## config.mk

```make
export PLATFORM = asap7
export DESIGN_NAME = pipe_stage_skid
export DESIGN_NICKNAME = d
export VERILOG_FILES = /design/src/rtl/defines.sv /design/src/rtl/pipe_stage_skid.sv
export SDC_FILE = /design/constraint.sdc
export NUM_CORES = 1
export LEC_CHECK = 0
export BUFFER_PORTS_ARGS = -buffer_cell BUFx2_ASAP7_75t_R
export CAP_MARGIN = 5
export CORE_MARGIN = 1
export CORE_UTILIZATION = 26
export CORNER = BC
export CTS_BUF_LIST = BUFx8_ASAP7_75t_R BUFx16f_ASAP7_75t_R
export DETAILED_ROUTE_END_ITERATION = 7
export PLACE_DENSITY = 0.41
export SLEW_MARGIN = 10
export SYNTH_ARGS = -nofsm -noshare
export SYNTH_HDL_FRONTEND = slang
export SYNTH_SLANG_ARGS = --single-unit
```

## constraint.sdc

```tcl
# times in ps, capacitances in fF
create_clock -name clk -period 374 [get_ports clk]
set_clock_uncertainty 10 [all_clocks]
set_input_delay 74.8 -clock clk [delete_from_list [all_inputs] [get_ports clk]]
set_output_delay 74.8 -clock clk [all_outputs]
set_load 0.5 [all_outputs]
```

## src/rtl/defines.sv

```systemverilog
// Shared pipeline definitions: stage-register FSM states and the packed
// per-stage payload layouts that feed pipe_stage_skid's DATA_WIDTH.
package defines;

    typedef enum logic [1:0] {
        PS_EMPTY = 2'd0,
        PS_HALF  = 2'd1,
        PS_FULL  = 2'd2
    } pipe_state_e;

    typedef struct packed {
        logic [31:0] pc;
        logic [31:0] instr;
    } if_id_payload_t;

    typedef struct packed {
        logic [31:0] pc;
        logic [31:0] rs1_val;
        logic [31:0] rs2_val;
        logic [31:0] imm;
        logic [4:0]  rd;
        logic [3:0]  alu_op;
        logic        mem_rd;
        logic        mem_wr;
        logic        reg_wr;
    } id_ex_payload_t;

    typedef struct packed {
        logic [31:0] alu_res;
        logic [31:0] store_val;
        logic [4:0]  rd;
        logic        mem_rd;
        logic        mem_wr;
        logic        reg_wr;
    } ex_mem_payload_t;

    typedef struct packed {
        logic [31:0] wb_val;
        logic [4:0]  rd;
        logic        reg_wr;
    } mem_wb_payload_t;

    localparam int IF_ID_W  = $bits(if_id_payload_t);
    localparam int ID_EX_W  = $bits(id_ex_payload_t);
    localparam int EX_MEM_W = $bits(ex_mem_payload_t);
    localparam int MEM_WB_W = $bits(mem_wb_payload_t);

    // Number of payloads held in a given state.
    function automatic logic [1:0] state_occupancy(input pipe_state_e s);
        logic [1:0] occ;
        occ = 2'd0;
        case (s)
            PS_HALF: occ = 2'd1;
            PS_FULL: occ = 2'd2;
            default: occ = 2'd0;
        endcase
        return occ;
    endfunction

endpackage

```

## src/rtl/pipe_stage_skid.sv

```systemverilog
// Elastic pipeline-stage register with a two-entry skid buffer, synchronous
// flush and a saturating stall counter; all outputs come straight from flops.
module pipe_stage_skid
    import defines::*;
#(
    parameter int DATA_WIDTH  = 32,
    parameter int CNT_WIDTH   = 16,
    parameter bit BUBBLE_ZERO = 1'b1
) (
    input  logic                  clk,
    input  logic                  rst,
    input  logic                  flush_i,
    input  logic                  up_valid_i,
    output logic                  up_ready_o,
    input  logic [DATA_WIDTH-1:0] up_data_i,
    output logic                  dn_valid_o,
    input  logic                  dn_ready_i,
    output logic [DATA_WIDTH-1:0] dn_data_o,
    output logic [1:0]            occupancy_o,
    output logic [CNT_WIDTH-1:0]  stall_cnt_o
);

    // Handshake: a payload moves on a port only in a cycle where both valid
    // and ready are high at the rising edge; valid never waits on ready.

    pipe_state_e           state_q, state_d;
    logic [DATA_WIDTH-1:0] main_q, main_d;
    logic [DATA_WIDTH-1:0] skid_q, skid_d;
    logic [CNT_WIDTH-1:0]  stall_q, stall_d;
    logic                  up_ready_q, dn_valid_q;
    logic [1:0]            occ_q;
    logic                  up_hs, dn_hs, stall;

    assign up_hs = up_valid_i & up_ready_q;
    assign dn_hs = dn_valid_q & dn_ready_i;
    assign stall = dn_valid_q & ~dn_ready_i;

    always_comb begin
        state_d = state_q;
        main_d  = main_q;
        skid_d  = skid_q;
        case (state_q)
            PS_EMPTY: begin
                if (up_hs) begin
                    state_d = PS_HALF;
                    main_d  = up_data_i;
                end
            end
            PS_HALF: begin
                if (up_hs && dn_hs) begin
                    main_d = up_data_i;
                end else if (up_hs) begin
                    state_d = PS_FULL;
                    skid_d  = up_data_i;
                end else if (dn_hs) begin
                    state_d = PS_EMPTY;
                    if (BUBBLE_ZERO) begin
                        main_d = '0;
                    end
                end
            end
            PS_FULL: begin
                if (dn_hs) begin
                    state_d = PS_HALF;
                    main_d  = skid_q;
                end
            end
            default: begin
                state_d = PS_EMPTY;
                main_d  = '0;
                skid_d  = '0;
            end
        endcase
        // Flush wins; an upstream handshake in this cycle is swallowed.
        if (flush_i) begin
            state_d = PS_EMPTY;
            main_d  = '0;
            skid_d  = '0;
        end
    end

    always_comb begin
        stall_d = stall_q;
        if (stall && (stall_q != {CNT_WIDTH{1'b1}})) begin
            stall_d = stall_q + CNT_WIDTH'(1);
        end
    end

    always_ff @(posedge clk or posedge rst) begin
        if (rst) begin
            state_q    <= PS_EMPTY;
            main_q     <= '0;
            skid_q     <= '0;
            stall_q    <= '0;
            up_ready_q <= 1'b1;
            dn_valid_q <= 1'b0;
            occ_q      <= 2'd0;
        end else begin
            state_q    <= state_d;
            main_q     <= main_d;
            skid_q     <= skid_d;
            stall_q    <= stall_d;
            up_ready_q <= (state_d != PS_FULL);
            dn_valid_q <= (state_d != PS_EMPTY);
            occ_q      <= state_occupancy(state_d);
        end
    end

    assign up_ready_o  = up_ready_q;
    assign dn_valid_o  = dn_valid_q;
    assign dn_data_o   = main_q;
    assign occupancy_o = occ_q;
    assign stall_cnt_o = stall_q;

endmodule
```

==> After elaboration in Yosys (flattened, before gate mapping) <==
Cells that the tools add are included.
{ "op_classes": {"addsub": 1, "multipliers": 0, "div": 0, "n_lt_le_gt_ge": 0, "eq_ne": 13, "shift": 0, "mux": 18, "n_bitwise": 4, "reduce_logical": 7} }
{ "op_table": {"columns": ["op", "count"], "rows": [
  ["$mux W32", 8],
  ["$pmux W32 S3", 1],
  ["$pmux W32 S2", 1],
  ["$add A16 B1 Y16 const B", 1],
  ["$ne A16 B16 Y1 const B", 1],
  ["$mux W2", 6],
  ["$ne A3 B3 Y1 const B", 4],
  ["$ne A4 B4 Y1 const B", 2],
  ["$pmux W2 S3", 1],
  ["$eq A2 B1 Y1 const B", 2],
  ["$eq A2 B2 Y1 const B", 2],
  ["$pmux W2 S2", 1],
  ["$reduce_and A4 Y1", 1],
  ["$and A1 B1 Y1", 3],
  ["$reduce_and A3 Y1", 1],
  ["$logic_and A1 B1 Y1", 2],
  ["$logic_not A2 Y1", 1],
  ["$ne A2 B1 Y1 const B", 1],
  ["$ne A2 B2 Y1 const B", 1],
  ["$reduce_bool A2 Y1", 1],
  ["$reduce_or A2 Y1", 1],
  ["$not A1 Y1", 1]
]} }
{ "totals": {"reg_bits": 86, "latch_bits": 0, "ramBits": 0, "romBits": 0, "input_bits": 37, "out_inout_bits": 52, "wordCells": 50, "n_memories": 0} }

==> Logic depth before layout (Yosys ltp) <==
Gate-level depths: netlist of the first run.
{ "logic_depth": {"ltp_word": 8, "depth_mapped": 6, "ltp_nobuf": 4} }

==> Worst setup path after synthesis of the first run <==
OpenSTA, ideal clock, no wires.
{ "synth_timing": {"path_kind": "in2reg", "start": "input dn_ready_i", "end": "register stall_q[6] (netlist: stall_cnt_o[6])", "setup_ps": 14.7, "t_arrival_ps": 182.2, "required_ps": 349.3, "path_slack_ps": 167.2, "stages": 4, "path_buffers": 0, "cell_sequence": "OR5x1 > OR4x1 > AO21x1 > XNOR2x2"} }
{ "synth_between": {"elab_chain_cells": 3} }
{ "synth_lines": {"columns": ["item", "line", "rtl"], "rows": [
  ["start: declaration", "pipe_stage_skid.sv:17", "input logic dn_ready_i,"],
  ["$not A1 Y1", "pipe_stage_skid.sv:36", "assign stall = dn_valid_q & ~dn_ready_i;"],
  ["$and A1 B1 Y1", "pipe_stage_skid.sv:36", null],
  ["$logic_and A1 B1 Y1", "pipe_stage_skid.sv:84", "if (stall && (stall_q != {CNT_WIDTH{1'b1}})) begin"],
  ["end signal: assignment", "pipe_stage_skid.sv:102", "stall_q <= stall_d;"],
  ["end: declaration", "pipe_stage_skid.sv:29", "logic [CNT_WIDTH-1:0] stall_q, stall_d;"]
]} }
Every way passes these cells.
A chain may end at the register's enable or synchronous reset.

==> out/metrics.yaml, run 1 <==
setup_viol: 0
grt_pass1_wl_um: 2770
ys_ff_latch: 84
routed_wirelength_um: 1750
critPathMaxFanout: 19
ys.flop_type: "DFFASRHQNx1"
die_area_um2: 369
wl_m4_um: 141
period_needed_ps: 301
cts_resized: 0
ys_async_sr_fraction_pct: 100
tns_ps: 0
num_rows: 63
drc_errors: 0
avgSynthCellArea_um2: 0.150
yosysUniqueCellTypes: 34
maxCapViolations: 0
cts_sinks: 84
drive_gt1_share_pct: 32.2
fmax_mhz: 3320
cts_buffers: 9
setup_ws_ps: 73.1
place_ws_ps: 107
route.m3.wl_um: 800
syn_area_um2: 77.1
clk_latency_ps: 42
io_buffers: 88
avgRoutedWirePerCell_um: 2.21
post-route-period-util_pct: 80.5
hold_viol: 0
htree_levels: 3
r2r_start: "state_q[0]"
vias_per_cell: 6.68
start_kind: "flop"
rsz0062_at_grt: "false"
first_pass_iters: 3
worstSetupPathType: "flop to output pin"
cp.required_ps: 289
power_leakage_uw: 0.0387
gp_congestion: 0.529
grt_overflow: 0
synthToLayoutAreaGrowth_pct: 17.7
clk_path_buf_depth: 2
critPathCapture: "occupancy_o[0]"
ys_warn_count: 1
drtIter0Drc: 80
worst_pin_slew_ps: 213
r2r-end: "skid_q[14]"
vias: 5298
wl_m2_um: 761
io_pins: 89
outcome: "completed"
antenna_cells: 0
postSynthCellCount: 515
r2r_cells: 6
hold_depth: 1
die_x_um: 19.2
power_density_nw_per_um2: 9860
seq_area_frac_synth_pct: 41.3
coreArea_um2: 292
nNetsFinal: 700
ant_nets: 0
path_clk_slew_ps: 14
fp.dieH_um: 19.2
cts_tree: "done"
grt_max_degree: 101
cts_hold_buffers: 0
critPathArrivalTime_ps: 216
root_buffer: "BUFx8"
regToRegSetupSlack_ps: 98
irDropWorstVdd_mv: 1.89
initial_core_util_pct: 26.4
hold-worst-slack_ps: 28.7
relSlewSlack_pct: 33.5
grt_usage_pct: 5.93
dp_hpwl_um: 1210
worstSetupEndpointType: "output pin"
final-max-slew-violation-count: 0
worst_hold_path_type: "flop to flop"
grt_pass1_vias: 5046
cts_setup_buffers: 0
cp-startpoint: "state_q[0]"
## cell usage in the layout, fill, tap and decap left out, types with 6 or more instances in the layout
master       Yosys  final
OA21x2           9      9
XNOR2x2          7      7
OR3x1            6      6
DFFASRHQNx1     84     84
AOI21x1         35     35
BUFx8            0     11
BUFx2           44     88
BUFx3            1     12
INVx1           88     86
AO22x1          27     27
TIEHIx1          1     84
AO31x2          32     32
NOR2x1          35     35
AND2x2          37     37
OAI22x1         32     32
OR4x1            7      7
AND5x1          32     32
## power by group
group	switching, uW	internal (uW)
logic	153	134
registers	44.0	300
clock network	126	138
## layout make-up
| type | instances | area (um^2) |
|---|---|---|
| timing repair buffer | 102 | 7.76 |
| sequential | 84 | 31.8 |
| clock buffer | 11 | 1.92 |
| tie | 84 | 3.67 |
| inverter | 89 | 3.94 |
| multi-input combinational | 293 | 37.6 |
| fill | 1401 | 201 |
| tap | 126 | 3.67 |
| clock inverter | 4 | 0.292 |
## sequential cells by signal, indices dropped and copies added (netlist names)
register,count
occupancy_o,1
skid_q,32
state_q,1
stall_cnt_o,16
up_ready_o,1
dn_data_o,32
dn_valid_o,1
## metal layers
layer | up-vias | part of all wire [%] | global-route usage (%)
M1 | 1996 | - | -
M2 | 3033 | 43 | 14.3
M6 | 0 | 0 | 0
M5 | 0 | 2.7 | 1.53
M4 | 50 | 8.0 | 2.43
M3 | 219 | 46 | 11.0
M7 | - | 0 | 0
## how the worst min path moves through the flow
stage                             start       endpoint  slack, ps
after CTS                 dn_data_o[10]  dn_data_o[10]         29
final                     dn_data_o[26]  dn_data_o[26]         29
after global placement    dn_data_o[10]  dn_data_o[10]         28
after detailed placement   dn_data_o[6]   dn_data_o[6]         29
after floorplan           dn_data_o[21]  dn_data_o[21]         27
after global routing      dn_data_o[26]  dn_data_o[26]         30
## stage by stage
stage	total power [uW]	cell area, um^2	util, %	cells
after global placement	639	88.4	30.3	778
after CTS	906	90.7	31.0	793
after floorplan	566	80.7	-	598
final	894	90.7	31.0	793
after global routing	934	90.7	31.0	793
after detailed placement	640	88.4	30.3	778
## synth_stat cells, types with 4 or more instances
library cell | number | area (um^2)
INVx1 | 88 | 3.85
DFFASRHQNx1 | 84 | 31.8
BUFx2 | 44 | 3.21
AND2x2 | 37 | 3.24
AOI21x1 | 35 | 4.08
NOR2x1 | 35 | 3.06
AND5x1 | 32 | 3.73
AO31x2 | 32 | 7.46
OAI22x1 | 32 | 4.67
AO22x1 | 27 | 3.54
OA21x2 | 9 | 0.919
OR4x1 | 7 | 0.714
XNOR2x2 | 7 | 1.12
OR3x1 | 6 | 0.525
AO21x1 | 5 | 0.437
XNOR2x1 | 5 | 0.875
OA211x2 | 4 | 0.467
OAI21x1 | 4 | 0.467
OR5x1 | 4 | 0.467
## worst max-delay path, cell delays in order (launching register included)
cell	delay, ps
DFFASRHQNx1	61
BUFx3	30
INVx1	49
BUFx2	26
## logic make-up (layout without fill, tap and decap cells)
kind of cell / count (synthesis) / in the layout / share of synthesized area [%]
AOI/OAI and AO/OA: 152 / 152 / 29.6
xor gates and xnor gates: 13 / 13 / 2.80
buffers and inverters: 137 / 206 / 9.88
DFF: 84 / 84 / 41.3
other: 1 / 84 / 0.0568
and+or+nand+nor: 128 / 128 / 16.4
Note: power is estimated with default switching activity, not from simulation.
==> inputs of run 2 (changes only) <==
==> constraint.sdc (replaced) <==
# times in ps, capacitances in fF
create_clock -name clk -period 310 [get_ports clk]
set_clock_uncertainty 10 [all_clocks]
set_input_delay 62 -clock clk [delete_from_list [all_inputs] [get_ports clk]]
set_output_delay 62 -clock clk [all_outputs]
set_load 0.5 [all_outputs]
==> out/metrics.yaml, run 2 (synthesis results as in run 1) <==
cp.required_ps: 238  # was 289 ps
cts_tree: "done"  # unchanged
cts_resized: 0  # unchanged
maxCapViolations: 0  # unchanged
vias_per_cell: 6.82  # was 6.68
drtIter0Drc: 140  # was 80
dp_hpwl_um: 1200  # was 1210 um
relSlewSlack_pct: 57.3  # was 33.5%
worstSetupPathType: "flop to output pin"  # unchanged
cts_setup_buffers: 0  # unchanged
hold_viol: 0  # unchanged
nNetsFinal: 701  # was 700
worst_pin_slew_ps: 137  # was 213 ps
fin_cells: 794  # was 793
power_density_nw_per_um2: 11800  # was 9860 nW/um^2
cts_buffers: 9  # unchanged
final-max-slew-violation-count: 0  # unchanged
post-route-period-util_pct: 87.7
clk_latency_ps: 43  # was 42 ps
path_clk_slew_ps: 14  # about the same
cts_hold_buffers: 0  # unchanged
dp.cells: 779  # was 778
worst_hold_path_type: "flop to flop"  # unchanged
layout_commonest_cell: "BUFx2"  # unchanged
avgRoutedWirePerCell_um: 2.26  # was 2.21 um
drc_errors: 0  # unchanged
irDropWorstVdd_mv: 2.91  # was 1.89 mV
num_rows: 63  # unchanged
setup_viol: 0  # unchanged
htree_levels: 3  # unchanged
initial_core_util_pct: 26.4  # unchanged
worstSetupEndpointType: "output pin"  # unchanged
critPathArrivalTime_ps: 200  # was 216 ps
io_buffers: 88  # unchanged
grt_max_degree: 101  # unchanged
fp.dieH_um: 19.2  # unchanged
synthToLayoutAreaGrowth_pct: 17.7  # about the same
start_kind: "flop"  # unchanged
coreArea_um2: 292  # unchanged
gp_congestion: 0.515  # was 0.529
period_needed_ps: 272
tns_ps: 0  # unchanged
die_x_um: 19.2  # unchanged
grt_pass1_vias: 5012  # was 5046
fmax_mhz: 3680
grt_usage_pct: 6.01  # was 5.93%
first_pass_iters: 2  # was 3
rsz0062_at_grt: "false"  # unchanged
vias: 5419  # was 5298
nFillCells: 1415  # was 1401
routed_wirelength_um: 1790  # was 1750 um
power_leakage_uw: 0.0387  # about the same
io_pins: 89  # unchanged
outcome: "completed"  # unchanged
die_area_um2: 369  # unchanged
drive_gt1_share_pct: 32.3  # was 32.2%
grt_overflow: 0  # unchanged
final_cell_mix: "88 x BUFx2, 86 x INVx1, 84 x DFFASRHQNx1, 84 x TIEHIx1, 37 x AND2x2"  # unchanged
critPathMaxFanout: 100  # was 19
ant_nets: 0  # unchanged
root_buffer: "BUFx8"  # unchanged
antenna_cells: 0  # unchanged
grt_pass1_wl_um: 2780  # was 2770 um
clk_path_buf_depth: 2  # unchanged
cts_sinks: 84  # unchanged
[run 2: cell types whose count changed in the layout (fill, tap and decap cells not counted), sizes merged]
cell,before,now
INV,93,94
[run 2: layout make-up]
class,count,area [um^2],share of cell area [%]
multi-input combinational,293,37.6,41.4
timing repair buffer,103,7.96,8.77
sequential,84,31.8,35.1
tie,84,3.67,4.05
tap,126,3.67,4.05
clock inverter,5,0.335,0.370
clock buffer,10,1.75,1.93
inverter,89,3.94,4.34
[run 2: per-layer routing]
| layer | up-vias | share of wire [%] | track usage [%] | wire [um] |
|---|---|---|---|---|
| M7 | - | 0 | 0 | 0 |
| M6 | 0 | 0 | 0 | 0 |
| M5 | 0 | 2.8 | 1.61 | 50 |
| M4 | 51 | 7.6 | 2.21 | 136 |
| M3 | 244 | 46 | 11.1 | 819 |
| M2 | 3125 | 44 | 14.6 | 785 |
| M1 | 1999 | - | - | - |
[run 2: per-stage QoR]
| stage | hold WS, ps | worst slack, ps | util, % | power, uW | instance area (um^2) |
|---|---|---|---|---|---|
| after floorplan | 27.3 | 17.6 | - | 683 | 80.7 |
| after global routing | 29.8 | 29.5 | 31.1 | 1110 | 90.7 |
| after CTS | 28.9 | 32.5 | 31.1 | 1080 | 90.7 |
| after global placement | 28.5 | 65.1 | 30.3 | 773 | 88.6 |
| final | 28.6 | 38.0 | 31.1 | 1070 | 90.7 |
| after detailed placement | 28.5 | 64.9 | 30.3 | 774 | 88.6 |
[run 2: power breakdown]
| group | internal (uW) | total [uW] | switching (uW) | leakage (uW) |
|---|---|---|---|---|
| registers | 361 | 414 | 52.8 | 0.00904 |
| logic | 161 | 348 | 188 | 0.0279 |
| clock network | 152 | 305 | 153 | 0.00173 |
| total | 674 | 1070 | 393 | 0.0387 |
[run 2: final timing paths]
path	startpoint	end	slack, ps	cells past startpoint
hold reg to reg	dn_data_o[1]	dn_data_o[1]	29	1
hold / removal	dn_data_o[1]	dn_data_o[1]	29	1
min in group asynchronous	rst	stall_cnt_o[7]	37	2
max in group asynchronous	rst	skid_q[13]	178	3
setup reg to reg	occupancy_o[1]	skid_q[22]	64	5
setup / recovery	occupancy_o[1]	occupancy_o[1]	38	3
[run 2: worst max-delay path, cell delays in order (launching register included)]
cell,delay (ps)
DFFASRHQNx1,50
BUFx6f,47
INVx1,35
BUFx2,21
==> inputs of run 3 (changes only) <==
--- a/config.mk
+++ b/config.mk
@@ -8,12 +8,12 @@
 export BUFFER_PORTS_ARGS = -buffer_cell BUFx2_ASAP7_75t_R
 export CAP_MARGIN = 5
 export CORE_MARGIN = 1
-export CORE_UTILIZATION = 26
+export CORE_UTILIZATION = 58
 export CORNER = BC
 export CTS_BUF_LIST = BUFx8_ASAP7_75t_R BUFx16f_ASAP7_75t_R
 export DETAILED_ROUTE_END_ITERATION = 7
-export PLACE_DENSITY = 0.41
-export SLEW_MARGIN = 10
+export PLACE_DENSITY = 0.78
+export SLEW_MARGIN = 20
 export SYNTH_ARGS = -nofsm -noshare
 export SYNTH_HDL_FRONTEND = slang
 export SYNTH_SLANG_ARGS = --single-unit
==> out/metrics.yaml, run 3 (synthesis results as in run 1) <==
irDropWorstVdd_mv: 3.47  # was 2.91 mV
multi_input_area_um2: 37.6  # unchanged
initial_core_util_pct: 59.4  # was 26.4%
gp_congestion: 0.536  # was 0.515
die_x_um: 13.5  # was 19.2 um
grt_pass1_vias: 5235  # was 5012
cts_resized: 0  # unchanged
htree_levels: 3  # unchanged
wl_m2_um: 522  # was 785 um
layout_commonest_cell: "BUFx2"  # unchanged
nFillCells: 697  # was 1415
cp.required_ps: 238  # about the same
relSlewSlack_pct: 51.8  # was 57.3%
grt_overflow: 0  # unchanged
fp.dieH_um: 13.5  # was 19.2 um
worstSetupEndpointType: "output pin"  # unchanged
clk_path_buf_depth: 2  # unchanged
start_kind: "flop"  # unchanged
io_pins: 89  # unchanged
routed_wirelength_um: 1480  # was 1790 um
ff_latch_area_um2: 31.8  # unchanged
cts_tree: "done"  # unchanged
rsz0062_at_grt: "false"  # unchanged
final_cell_mix: "88 x BUFx2, 87 x INVx1, 84 x DFFASRHQNx1, 84 x TIEHIx1, 37 x AND2x2"  # was 88 x BUFx2, 86 x INVx1, 84 x DFFASRHQNx1, 84 x TIEHIx1, 37 x AND2x2
ant_nets: 0  # unchanged
power_leakage_uw: 0.0385  # was 0.0387 uW
final-max-slew-violation-count: 0  # unchanged
io_buffers: 88  # unchanged
cts_buffers: 9  # unchanged
drive_gt1_share_pct: 32.1  # was 32.3%
fin_util_pct: 68.8  # was 31.1%
grt_pass1_wl_um: 2470  # was 2780 um
antenna_cells: 0  # unchanged
die_area_um2: 183  # was 369 um^2
tns_ps: 0  # unchanged
vias_per_cell: 7.24  # was 6.82
num_rows: 42  # was 63
fin_cells: 751  # was 794
hold_viol: 0  # unchanged
vias: 5437  # was 5419
synthToLayoutAreaGrowth_pct: 16.0  # was 17.7%
grt_max_degree: 66  # was 101
worstSetupPathType: "flop to output pin"  # unchanged
first_pass_iters: 4  # was 2
grt_usage_pct: 10.3  # was 6.01%
drc_errors: 0  # unchanged
power_density_nw_per_um2: 12000  # was 11800 nW/um^2
post-route-period-util_pct: 85.3  # was 87.7%
root_buffer: "BUFx8"  # unchanged
avgRoutedWirePerCell_um: 1.96  # was 2.26 um
fmax_mhz: 3780  # was 3680 MHz
drtIter0Drc: 125  # was 140
cts_hold_buffers: 0  # unchanged
dp.cells: 735  # was 779
clk_latency_ps: 41  # was 43 ps
dp_hpwl_um: 987  # was 1200 um
path_clk_slew_ps: 13  # was 14 ps
setup_viol: 0  # unchanged
cts_sinks: 84  # unchanged
nNetsFinal: 699  # was 701
cts_setup_buffers: 0  # unchanged
critPathMaxFanout: 38  # was 100
coreArea_um2: 130  # was 292 um^2
wl_m4_um: 154  # was 136 um
maxCapViolations: 0  # unchanged
worst_pin_slew_ps: 154  # was 137 ps
route.m3.wl_um: 735  # was 819 um
worst_hold_path_type: "flop to flop"  # unchanged
outcome: "completed"  # unchanged
critPathArrivalTime_ps: 192  # was 200 ps
period_needed_ps: 264  # was 272 ps
run 3: cell count changes in the layout (fill, tap and decap cells not counted):
cell / delta
INVx4: -1
BUFx8: +1
BUFx6f: -2
INVx2: -2
INVx1: +1
INVx3: +2
run 3: final timing paths:
kind,startpoint,endpoint,slack [ps],cells past startpoint
min reg2reg,dn_data_o[26],dn_data_o[26],29,1
min,dn_data_o[26],dn_data_o[26],29,1
max reg2reg,occupancy_o[1],skid_q[24],63,5
max in group asynchronous,rst,dn_data_o[26],178,3
max,state_q[0],occupancy_o[0],46,4
min in group asynchronous,rst,stall_cnt_o[14],40,2
run 3: where the power goes:
| group | internal, uW | switching, uW |
|---|---|---|
| sequential | 362 | 53.8 |
| clock | 167 | 147 |
| combinational | 160 | 184 |
run 3: final cells by class:
cell class	count	share of cell area [%]
sequential	84	35.6
tap	84	2.74
tie	84	4.11
inverter	89	4.40
clock buffer	11	2.15
multi-input combinational	293	42.0
clock inverter	5	0.359
timing repair buffer	101	8.58
run 3: per-layer routing:
| layer | vias up | track usage [%] | share of wire, % |
|---|---|---|---|
| M3 | 375 | 21.0 | 50 |
| M1 | 1998 | - | - |
| M2 | 2999 | 23.4 | 35 |
| M5 | 0 | 3.69 | 4.2 |
| M7 | - | 0 | 0 |
| M6 | 0 | 0 | 0 |
| M4 | 65 | 2.72 | 10 |
run 3: critical path, stage by stage (launching register included):
cell         delay, ps
DFFASRHQNx1         45
BUFx3               39
INVx1               18
BUFx3               28
BUFx2               19
run 3: metrics by stage:
stage	setup slack [ps]	total power [uW]	area (um^2)	hold WS (ps)
after detailed placement	65.5	766	87.1	28.7
after CTS	46.1	1080	89.4	29.0
after global placement	70.2	760	87.1	28.4
final	45.6	1070	89.4	28.5
after global routing	39.3	1110	89.4	29.4
after floorplan	17.6	683	80.7	27.3
